File: config.mk
export PLATFORM = asap7
export DESIGN_NAME = bump_recovery_sequencer
export DESIGN_NICKNAME = d
export VERILOG_FILES = /design/src/rtl/bump_recovery_sequencer.sv
export SDC_FILE = /design/constraint.sdc
export NUM_CORES = 1
export LEC_CHECK = 0
export BUFFER_PORTS_ARGS = -buffer_cell BUFx2_ASAP7_75t_R
export CAP_MARGIN = 20
export CORE_AREA = 1 1 11.3 10.5
export CORNER = TC
export CTS_BUF_LIST = BUFx8_ASAP7_75t_R BUFx16f_ASAP7_75t_R
export CTS_CLUSTER_SIZE = 40
export DETAILED_ROUTE_END_ITERATION = 8
export DIE_AREA = 0 0 12.3 11.5
export GPL_TIMING_DRIVEN = 0
export PLACE_DENSITY = 0.61
export SLEW_MARGIN = 20
export SYNTH_ARGS = -nofsm -noshare
export SYNTH_HDL_FRONTEND = slang
export SYNTH_SLANG_ARGS = --single-unit
File: constraint.sdc
# times in ps, capacitances in fF
create_clock -name sysclk -period 470 [get_ports sysclk]
set_input_delay 47 -clock sysclk [delete_from_list [all_inputs] [get_ports sysclk]]
set_output_delay 47 -clock sysclk [all_outputs]
set_load 1 [all_outputs]
File: src/rtl/bump_recovery_sequencer.sv
// bump_recovery_sequencer: two-wheel drive sequencer with bumper-triggered stop/back/turn/settle recovery
module bump_recovery_sequencer #(
  parameter int TICK_DIV = 12000,
  parameter logic [7:0] FWD_DUTY = 8'd128,
  parameter logic [7:0] BACK_DUTY = 8'd96,
  parameter logic [7:0] TURN_DUTY = 8'd96,
  parameter int STOP_MS = 100,
  parameter int BACK_MS = 500,
  parameter int TURN_MS = 400
) (
  input  logic       sysclk,
  input  logic       rst,
  input  logic       start,
  input  logic [5:0] bmp,
  output logic [7:0] duty_l,
  output logic [7:0] duty_r,
  output logic       dir_l,
  output logic       dir_r,
  output logic       nslp_l,
  output logic       nslp_r,
  output logic [2:0] state,
  output logic [1:0] bump_side
);
  localparam int MAX_MS = STOP_MS > BACK_MS ? (STOP_MS > TURN_MS ? STOP_MS : TURN_MS)
                                            : (BACK_MS > TURN_MS ? BACK_MS : TURN_MS);
  localparam int PW = TICK_DIV > 1 ? $clog2(TICK_DIV) : 1;
  localparam int MW = $clog2(2 * MAX_MS + 1);
  typedef enum logic [2:0] {IDLE, FORWARD, STOP1, BACKUP, TURN, STOP2} st_t;
  st_t st;
  logic [2:0] start_s;
  logic [5:0] bmp_a, bmp_b;
  logic [PW-1:0] pre;
  logic [MW-1:0] ms;
  logic start_edge, bump, tick, done, turn_left;
  logic [1:0] side;
  assign start_edge = start_s[1] & ~start_s[2];
  assign bump = ~&bmp_b;
  assign side = {~&bmp_b[5:3], ~&bmp_b[2:0]};
  assign tick = pre == PW'(TICK_DIV - 1);
  assign done = tick && ms == MW'(1);
  assign turn_left = bump_side != 2'b10;
  assign state = st;
  always_ff @(posedge sysclk or negedge rst) begin
    if (!rst) begin
      st <= IDLE;
      duty_l <= '0;
      duty_r <= '0;
      dir_l <= 1'b0;
      dir_r <= 1'b0;
      nslp_l <= 1'b0;
      nslp_r <= 1'b0;
      bump_side <= 2'b00;
      pre <= '0;
      ms <= '0;
      start_s <= '1;
      bmp_a <= '1;
      bmp_b <= '1;
    end else begin
      start_s <= {start_s[1:0], start};
      bmp_a <= bmp;
      bmp_b <= bmp_a;
      pre <= tick ? '0 : pre + PW'(1);
      if (tick && ms != '0) ms <= ms - MW'(1);
      if (st != IDLE && start_edge) begin
        st <= IDLE;
        duty_l <= '0;
        duty_r <= '0;
        dir_l <= 1'b0;
        dir_r <= 1'b0;
        nslp_l <= 1'b0;
        nslp_r <= 1'b0;
        pre <= '0;
        ms <= '0;
      end else begin
        case (st)
          IDLE: if (start_edge) begin
            st <= FORWARD;
            duty_l <= FWD_DUTY;
            duty_r <= FWD_DUTY;
            dir_l <= 1'b0;
            dir_r <= 1'b0;
            nslp_l <= 1'b1;
            nslp_r <= 1'b1;
          end
          FORWARD: if (bump) begin
            st <= STOP1;
            bump_side <= side;
            duty_l <= '0;
            duty_r <= '0;
            pre <= '0;
            ms <= MW'(STOP_MS);
          end
          STOP1: if (done) begin
            st <= BACKUP;
            duty_l <= BACK_DUTY;
            duty_r <= BACK_DUTY;
            dir_l <= 1'b1;
            dir_r <= 1'b1;
            pre <= '0;
            ms <= MW'(BACK_MS);
          end
          BACKUP: if (done) begin
            st <= TURN;
            duty_l <= TURN_DUTY;
            duty_r <= TURN_DUTY;
            dir_l <= turn_left;
            dir_r <= ~turn_left;
            pre <= '0;
            ms <= bump_side == 2'b11 ? MW'(2 * TURN_MS) : MW'(TURN_MS);
          end
          TURN: if (done) begin
            st <= STOP2;
            duty_l <= '0;
            duty_r <= '0;
            pre <= '0;
            ms <= MW'(STOP_MS);
          end
          STOP2: if (done) begin
            st <= FORWARD;
            duty_l <= FWD_DUTY;
            duty_r <= FWD_DUTY;
            dir_l <= 1'b0;
            dir_r <= 1'b0;
          end
          default: st <= IDLE;
        endcase
      end
    end
  end
endmodule

[Yosys cells after proc, flatten, opt, wreduce, memory -nomap -nowiden]
Index checks and enable logic that the tools add are counted.
Storage, ports and cells
  output and inout bits: 25
  bits in registers: 55
  bits of input ports: 9
Operators by class
  reductions and logical operators: 22
  bitwise gates (word level): 5
  eq/ne operators: 16
  multiplexer cells: 40
  add/subtract/negate cells: 2
Operators with widths (number)
  $mux 10: 7
  $mux 14: 4
  $mux 8: 6
  $pmux 10 s4: 1
  $pmux 8 s5: 1
  $pmux 14 s2: 1
  $mux 3: 7
  $ne 3x3->1 const B: 6
  $pmux 3 s6: 1
  $reduce_and 6->1: 3
  $add 14x1->14 const B: 1
  $eq 14x14->1 const B: 1
  $eq 10x1->1 const B: 1
  $mux 1: 10
  $reduce_bool 10->1: 1
  $sub 10x1->10 const B: 1
  $reduce_and 3->1: 3
  $pmux 1 s4: 2
  $eq 3x2->1 const B: 2
  $eq 3x3->1 const B: 2
  $reduce_bool 6->1: 1
  $reduce_and 5->1: 1
  $reduce_bool 5->1: 1
  $not 1->1: 4
  13 further kinds: 17

[Depth between registers and ports, before layout]
Gate-level depths: netlist of the first run.
  depth in word-level cells: 6
  depth in mapped cells: 9
  depth with buffers taken out: 6

[Least setup slack after synthesis of the first run]
No wires, ideal clock.
  kind: register to register
  from: register pre[0]
  to: register ms[7]
  data required time: 461.7 ps
  path slack: 95.8 ps
  cell stages (with the launch flop): 10
  arrival time: 365.8 ps
  path buffers: 3
  library setup time: 8.3 ps
  path through: DFFASRHQNx1 OR5x1 BUFx3 OR4x1 BUFx3 OR4x1 BUFx6f OR3x1 OA211x2 OA21x2
On the way
  cells in the longest elaborated chain, start to end: 6
  elaborated cells on any way between the ends: 10
  those cells by class: 1 x eq/ne; 7 x mux; 2 x reduce/logical
RTL lines
  start: declaration: RTL line 32  | logic [PW-1:0] pre;
  start signal: assignment: RTL line 62  | pre <= tick ? '0 : pre + PW'(1);
  $eq 14x14->1 *: RTL line 39  | assign tick = pre == PW'(TICK_DIV - 1);
  $logic_and 1x1->1: RTL line 63  | if (tick && ms != '0) ms <= ms - MW'(1);
  $mux 10: RTL line 63
  $mux 10, on equally long branches
  $pmux 10 s4 *: RTL line 75  | case (st)
  $mux 10 *: RTL line 64  | if (st != IDLE && start_edge) begin
  end signal: assignment: RTL line 63
  end signal: assignment: RTL line 109  | ms <= bump_side == 2'b11 ? MW'(2 * TURN_MS) : MW'(TURN_MS);
  end signal: assignment: RTL line 116  | ms <= MW'(STOP_MS);
  end: declaration: RTL line 33  | logic [MW-1:0] ms;
Every way passes the cells marked *; elsewhere a longest branch is shown, timed or not.
A chain may end at the register's enable or synchronous reset.

[Worst setup path in the final report of the first run]
Same ends and word-level chain as after synthesis.

==> results of run 1 <==
-- per-layer routing --
metal,up-vias,share of wire [%],GRT usage (%)
M6,0,0,0
M3,120,46,9.938
M4,15,9.6,1.957
M5,0,2.5,1.328
M7,-,0,0
M1,985,-,-
M2,1402,42,12.94
-- flip-flops by register name, indices dropped and copies added (netlist names) --
| signal | count |
|---|---|
| dir_r | 1 |
| pre | 14 |
| bmp_a | 6 |
| ms | 10 |
| start_s | 3 |
| state | 3 |
| duty_r | 2 |
| nslp_r | 1 |
| dir_l | 1 |
| bmp_b | 6 |
| bump_side | 2 |
-- Yosys cell counts, types with 8 or more instances --
cell,number
AO21x1,12
BUFx2,22
OR3x1,17
AND2x2,14
OR4x1,8
DFFASRHQNx1,49
NAND2x1,16
INVx1,28
OA21x2,15
AND3x1,17
-- worst max-delay path, cell delays in order, from the launching register on --
cell and delay (ps):
DFFASRHQNx1 77, OR5x1 52, BUFx3 26, OR4x1 36
BUFx3 28, OR4x1 45, BUFx6f 25, OR3x1 35
OA211x2 40, OA21x2 24
-- power by group through the flow --
stage | logic [mW] | clock network, mW | registers [mW]
final | 0.153 | 0.0900 | 0.126
after global routing | 0.161 | 0.0955 | 0.127
after CTS | 0.153 | 0.0915 | 0.126
after detailed placement | 0.151 | 0 | 0.129
after global placement | 0.151 | 0 | 0.129
after floorplan | 0.125 | 0 | 0.127
-- final timing paths --
kind	endpoint	slack, ps
max	ms[7]$_DFF_PN0_	72
min	nslp_r$_DFFE_PN0P_	-2
min reg2reg	bmp_b[2]$_DFF_PN1_	46
max in group asynchronous	bmp_b[3]$_DFF_PN1_	356
min in group sysclk	start_s[0]$_DFF_PN1_	11
max reg2reg	ms[7]$_DFF_PN0_	72
-- stage by stage --
step / instance area (um2) / hold slack, ps / std cells
after floorplan: 39.82 / 20.33 / 314
after CTS: 45.64 / 12.17 / 420
after detailed placement: 43.48 / 46.95 / 405
after global routing: 46.16 / 0.8680 / 422
final: 46.16 / -1.576 / 422
after global placement: 43.48 / 46.68 / 405
-- cells by family (layout without fill, tap and decap cells) --
group / Yosys count / after routing / share of synthesized area (%)
compound gates: 49 / 49 / 13.98
xor+xnor: 8 / 8 / 3.437
buf+inv: 53 / 93 / 8.438
flops: 49 / 49 / 49.77
other cells: 2 / 59 / 0.2344
simple gates: 96 / 96 / 24.14
-- final cells by class --
class | count | share of cell area, %
flip-flops and latches | 49 | 40.24
multi-input cells | 153 | 33.61
repair buffers | 32 | 5.875
tie cells | 59 | 5.591
well taps | 68 | 4.296
plain buffers | 25 | 4.169
inverters | 28 | 2.653
clock buffers | 5 | 1.895
clock inverters | 3 | 1.674
==> reports/metrics.cfg, run 1 <==
[detailed_routing]
m2Wirelength_um = 253
wire_per_inst_um = 1.438
num_vias = 2522
drtAntennaViolNets = 0
wl_m3_um = 281
drc = 0
postRouteWirelength_um = 607
wl_m4_um = 58
drtIter0Drc = 60
routed_via_density = 5.976
dr.pass1.iters = 3

[logic_synthesis]
ys_seq_area_share_pct = 49.77
synth_area_um2 = 37.33
synth_cells = 257
yosys_warnings = 1
synth-seq-cells = 49
ys_top_cells_by_area = DFFASRHQNx1 50%, BUFx2 4.3%, OA21x2 4.1%
avgSynthCellArea_um2 = 0.1452
ys.flop_type = DFFASRHQNx1
ys_types = 29
synth_area_leader_cell = DFFASRHQNx1
async_reset_ff_share_pct = 100.0
yosysTopAreaCellShare_pct = 49.77

[die]
pin_count = 34
core_um2 = 94.19
die_w_um = 12.30
initial_core_util_pct = 39.63
design.die.area_um2 = 141.5
num_rows = 34
die_h_um = 11.50

[power]
total_power_mw = 0.3694
netSwitchingFraction_pct = 38.23
p_leak_nw = 32.77
switching_power_mw = 0.1412
max-vdd-ir-drop_mv = 3.063
power_density_mw_per_mm2 = 8003
intPower_mw = 0.2282
clockPowerShare_pct = 24.4
power_frac_comb_pct = 41.5
power_frac_seq_pct = 34.2

[setup_path]
crit_start = pre[0]$_DFF_PN0_
start_kind = flip-flop
crit_type = flip-flop to flip-flop
rr_worst_depth = 9
cp-end-kind = flip-flop
cp.arrival_ps = 442
crit_path_max_fanout = 10
rr_startpoint = pre[0]$_DFF_PN0_
cp.required_ps = 515

[run]
cap_violations = 0

[placed_design]
post-dp-hpwl_um = 440.4
pre_cts_ws_ps = 77.94
gp_congestion = 0.5335
io_buffer_count = 23

[timing]
setup_violations = 0
tns_ps = 0
hold_slack_ps = -1.576
rsz0062_at_grt = no
skew_ps = 3.987
relSlewSlack_pct = 75.96
setup_slack_ps = 72.24
final-hold-violation-count = 2
max_clock_freq_ghz = 2.514
worstMarginPinSlew_ps = 76.92
layout_worst_path_cycle_share_pct = 84.63
min_period_ps = 397.8
drv_slew = 0

[finish]
fill_cells = 503
multi_input_area_um2 = 15.51
nets = 362
layout.area.seq_um2 = 18.57
diodes = 0
drive_gt1_share_pct = 32.49
utilization_pct = 49.01
mostFrequentLayoutCell = BUFx2
areaGrowthSynthToFinish_pct = 23.67
layout_common_cells = 52 x BUFx2, 49 x DFFASRHQNx1, 49 x TIEHIx1

[global_route]
first_global_vias = 2268
grt_pass1_wl_mm = 1.006
globalRouteOverflowTotal = 0
grt_usage_pct = 5.311
grt_max_degree = 50

[cts]
hold_buffers = 7
clk_pin_slew_worst_paths_ps = 20
ctsResizeCount = 0
cts_sinks = 49
clk_path_buf_depth = 2
insertion_delay_ps = 51
cts-htree-levels = 2
cts_setup_buffers = 0
cts_tree = built
numCtsBuffers = 5
ctsRootBufferMaster = BUFx8

[run_status]
violations = negative hold slack
status = complete, but fails checks

[worst_hold_path]
worstHoldPathType = primary input to asynchronous set/reset pin

(Power assumes the default switching activity.)
==> inputs of run 2 (changes only) <==
Settings changed: ABC_AREA from default to 1, CORE_AREA 1 1 11.3 10.5 to 1 1 12.6 11.7, DIE_AREA 0 0 12.3 11.5 to 0 0 13.6 12.7, PLACE_DENSITY 0.61 to 0.62.
Clock period 470 ps to 350 ps, I/O delays scaled along.
==> run 2 against run 1 <==
  * Routed wire length rose by 22%
  * Combinational power grew to 2.9 times the previous value
  * Non-clock buffer count is 3 higher
  * Global-route usage rose by 0.35 points
  * Power rose by 100%
  * Die area rose by 22%
  * Maximum frequency rose by 31%
  * Largest cell class is now multi-input gates
  * Worst hold slack better by 8.8 ps
  * The run now ends clean
  * Highest routed layer unchanged
==> reports/metrics.cfg, run 2 <==
[run_status]
status = completed

[setup_path]
crit_path_max_fanout = 7
cp.arrival_ps = 337
cp-end-kind = flip-flop
crit_type = flip-flop to flip-flop
regToRegSetupSlack_ps = 47
start_kind = flip-flop
cp.required_ps = 384

[detailed_routing]
wire_per_inst_um = 1.412
dr.pass1.iters = 4
drtIter0Drc = 85
drtAntennaViolNets = 0
postRouteWirelength_um = 740
routed_via_density = 5.573
num_vias = 2920
drc = 0

[timing]
drv_slew = 0
rsz0062_at_grt = no
skew_ps = 5.533
min_period_ps = 302.9
setup_violations = 0
worstMarginPinSlew_ps = 84.08
tns_ps = 0
max_clock_freq_ghz = 3.302
layout_worst_path_cycle_share_pct = 86.53
relSlewSlack_pct = 73.72
final-hold-violation-count = 0

[global_route]
grt_usage_pct = 5.662
globalRouteOverflowTotal = 0
grt_max_degree = 50
first_global_vias = 2824
grt_pass1_wl_mm = 1.268

[die]
initial_core_util_pct = 38.77
core_um2 = 121.7
die_h_um = 12.70
pin_count = 34
design.die.area_um2 = 172.7
num_rows = 39
die_w_um = 13.60

[placed_design]
post-dp-hpwl_um = 576
gp_congestion = 0.5242
dp.cells = 497
io_buffer_count = 23

[logic_synthesis]
async_reset_ff_share_pct = 100.0
ys_seq_area_share_pct = 39.37
yosysTopAreaCellShare_pct = 39.37
netlist_top_cells_count = 49 x DFFASRHQNx1, 39 x INVx1, 36 x NOR2x1
yosys_warnings = 1
avgSynthCellArea_um2 = 0.1392
ys.flop_type = DFFASRHQNx1
yosysMostFrequentCell = DFFASRHQNx1
synth_area_um2 = 47.18
synth_area_leader_cell = DFFASRHQNx1
ys_types = 30
synth-seq-cells = 49
ys_top_cells_by_area = DFFASRHQNx1 39%, NOR2x1 6.7%, OAI21x1 5.9%
synth_cells = 339

[finish]
drive_gt1_share_pct = 34.08
top_regs = pre (14), ms (10)
multi_input_area_um2 = 24.38
regMostFlops = pre
layout_common_cells = 55 x BUFx2, 49 x DFFASRHQNx1, 49 x TIEHIx1
nets = 454
fill_cells = 613
mostFrequentLayoutCell = BUFx2
layout.area.seq_um2 = 18.57
largest_reg_flops = 14
diodes = 0
layoutNonFillerInstCount = 524
areaGrowthSynthToFinish_pct = 21.01

[power]
p_leak_nw = 40.90
power_density_mw_per_mm2 = 13170
max-vdd-ir-drop_mv = 3.372

[cts]
clk_path_buf_depth = 2
insertion_delay_ps = 53
clk_pin_slew_worst_paths_ps = 24
cts-htree-levels = 2
numCtsBuffers = 5
ctsRootBufferMaster = BUFx8
cts_sinks = 49
cts_tree = built

[worst_hold_path]
worstHoldPathType = primary input to asynchronous set/reset pin

[run]
cap_violations = 0

[run 2: through the flow]
stage          setup WS (ps)  util [%]  area [um2]  hold slack (ps)  power (mW)
6_report               47.15     46.92       57.10            7.220      0.7519
5_1_grt                36.27     46.92       57.10            11.06      0.7839
4_1_cts                46.77     46.26       56.29            16.07      0.7555
3_5_place_dp           48.30     44.07       53.63            40.47      0.6313
3_3_place_gp           50.83     44.07       53.63            40.40      0.6280
2_1_floorplan          66.59         -       49.67            8.332      0.5676
[run 2: path summary, 6_finish.rpt]
path                                      start              endpoint  depth (start not counted)
hold reg to reg            start_s[0]$_DFF_PN1_  start_s[1]$_DFF_PN1_                          1
min in group sysclk                       start  start_s[0]$_DFF_PN1_                          3
max in group asynchronous                   rst  start_s[2]$_DFF_PN1_                          4
setup reg to reg                ms[4]$_DFF_PN0_       ms[8]$_DFF_PN0_                         10
setup / recovery                ms[4]$_DFF_PN0_       ms[8]$_DFF_PN0_                         10
hold / removal                              rst      pre[4]$_DFF_PN0_                          3
[run 2: report_power, final]
| group | total (mW) | internal, mW | switching, mW | leakage, nW |
|---|---|---|---|---|
| Combinational | 0.438 | 0.185 | 0.253 | 31.3 |
| Sequential | 0.192 | 0.165 | 0.0273 | 7.99 |
| Clock | 0.122 | 0.0557 | 0.0662 | 1.64 |
[run 2: cell type report]
| class | count | area share (%) |
|---|---|---|
| timing repair buffer | 42 | 6.129 |
| inverter | 52 | 4.571 |
| sequential | 49 | 32.53 |
| buffer | 18 | 2.681 |
| clock buffer | 5 | 1.532 |
| tie | 59 | 4.520 |
| clock inverter | 3 | 1.353 |
| multi-input combinational | 218 | 42.70 |
| tap | 78 | 3.984 |
[run 2: critical path, stage by stage, from the launching register on]
cell and delay (ps):
DFFASRHQNx1 82, NAND2x2 31, NOR2x2 23, NAND2x2 18, INVx1 16, NAND2x2 21, NAND2x2 21, INVx4 20
NAND2x1 13, AOI21x1 13, AO21x2 24
[run 2: cells by family after synthesis]
logic type      synth area share, %
compound gates                16.01
simple gates                  34.30
buf+inv                       8.776
flops                         39.37
xor+xnor                      1.360
other cells                  0.1854
[run 2: routing by layer]
metal / wire (um) / track usage, % / vias up / part of all wire (%)
M3: 349 / 10.79 / 106 / 47
M7: 0 / 0 / - / 0
M4: 62 / 2.131 / 21 / 8.4
M6: 0 / 0 / 0 / 0
M2: 308 / 13.39 / 1585 / 42
M5: 20 / 1.585 / 0 / 2.7
M1: - / - / 1208 / -
[run 2: repair_timing]
action | 4_1_cts | 5_1_grt
setup endpoints to repair | 0 | 0
endpoints found under the hold margin | 7 | 8
setup buffers | 0 | 0
hold buffers | 14 | 3
gates resized for setup | 0 | 0
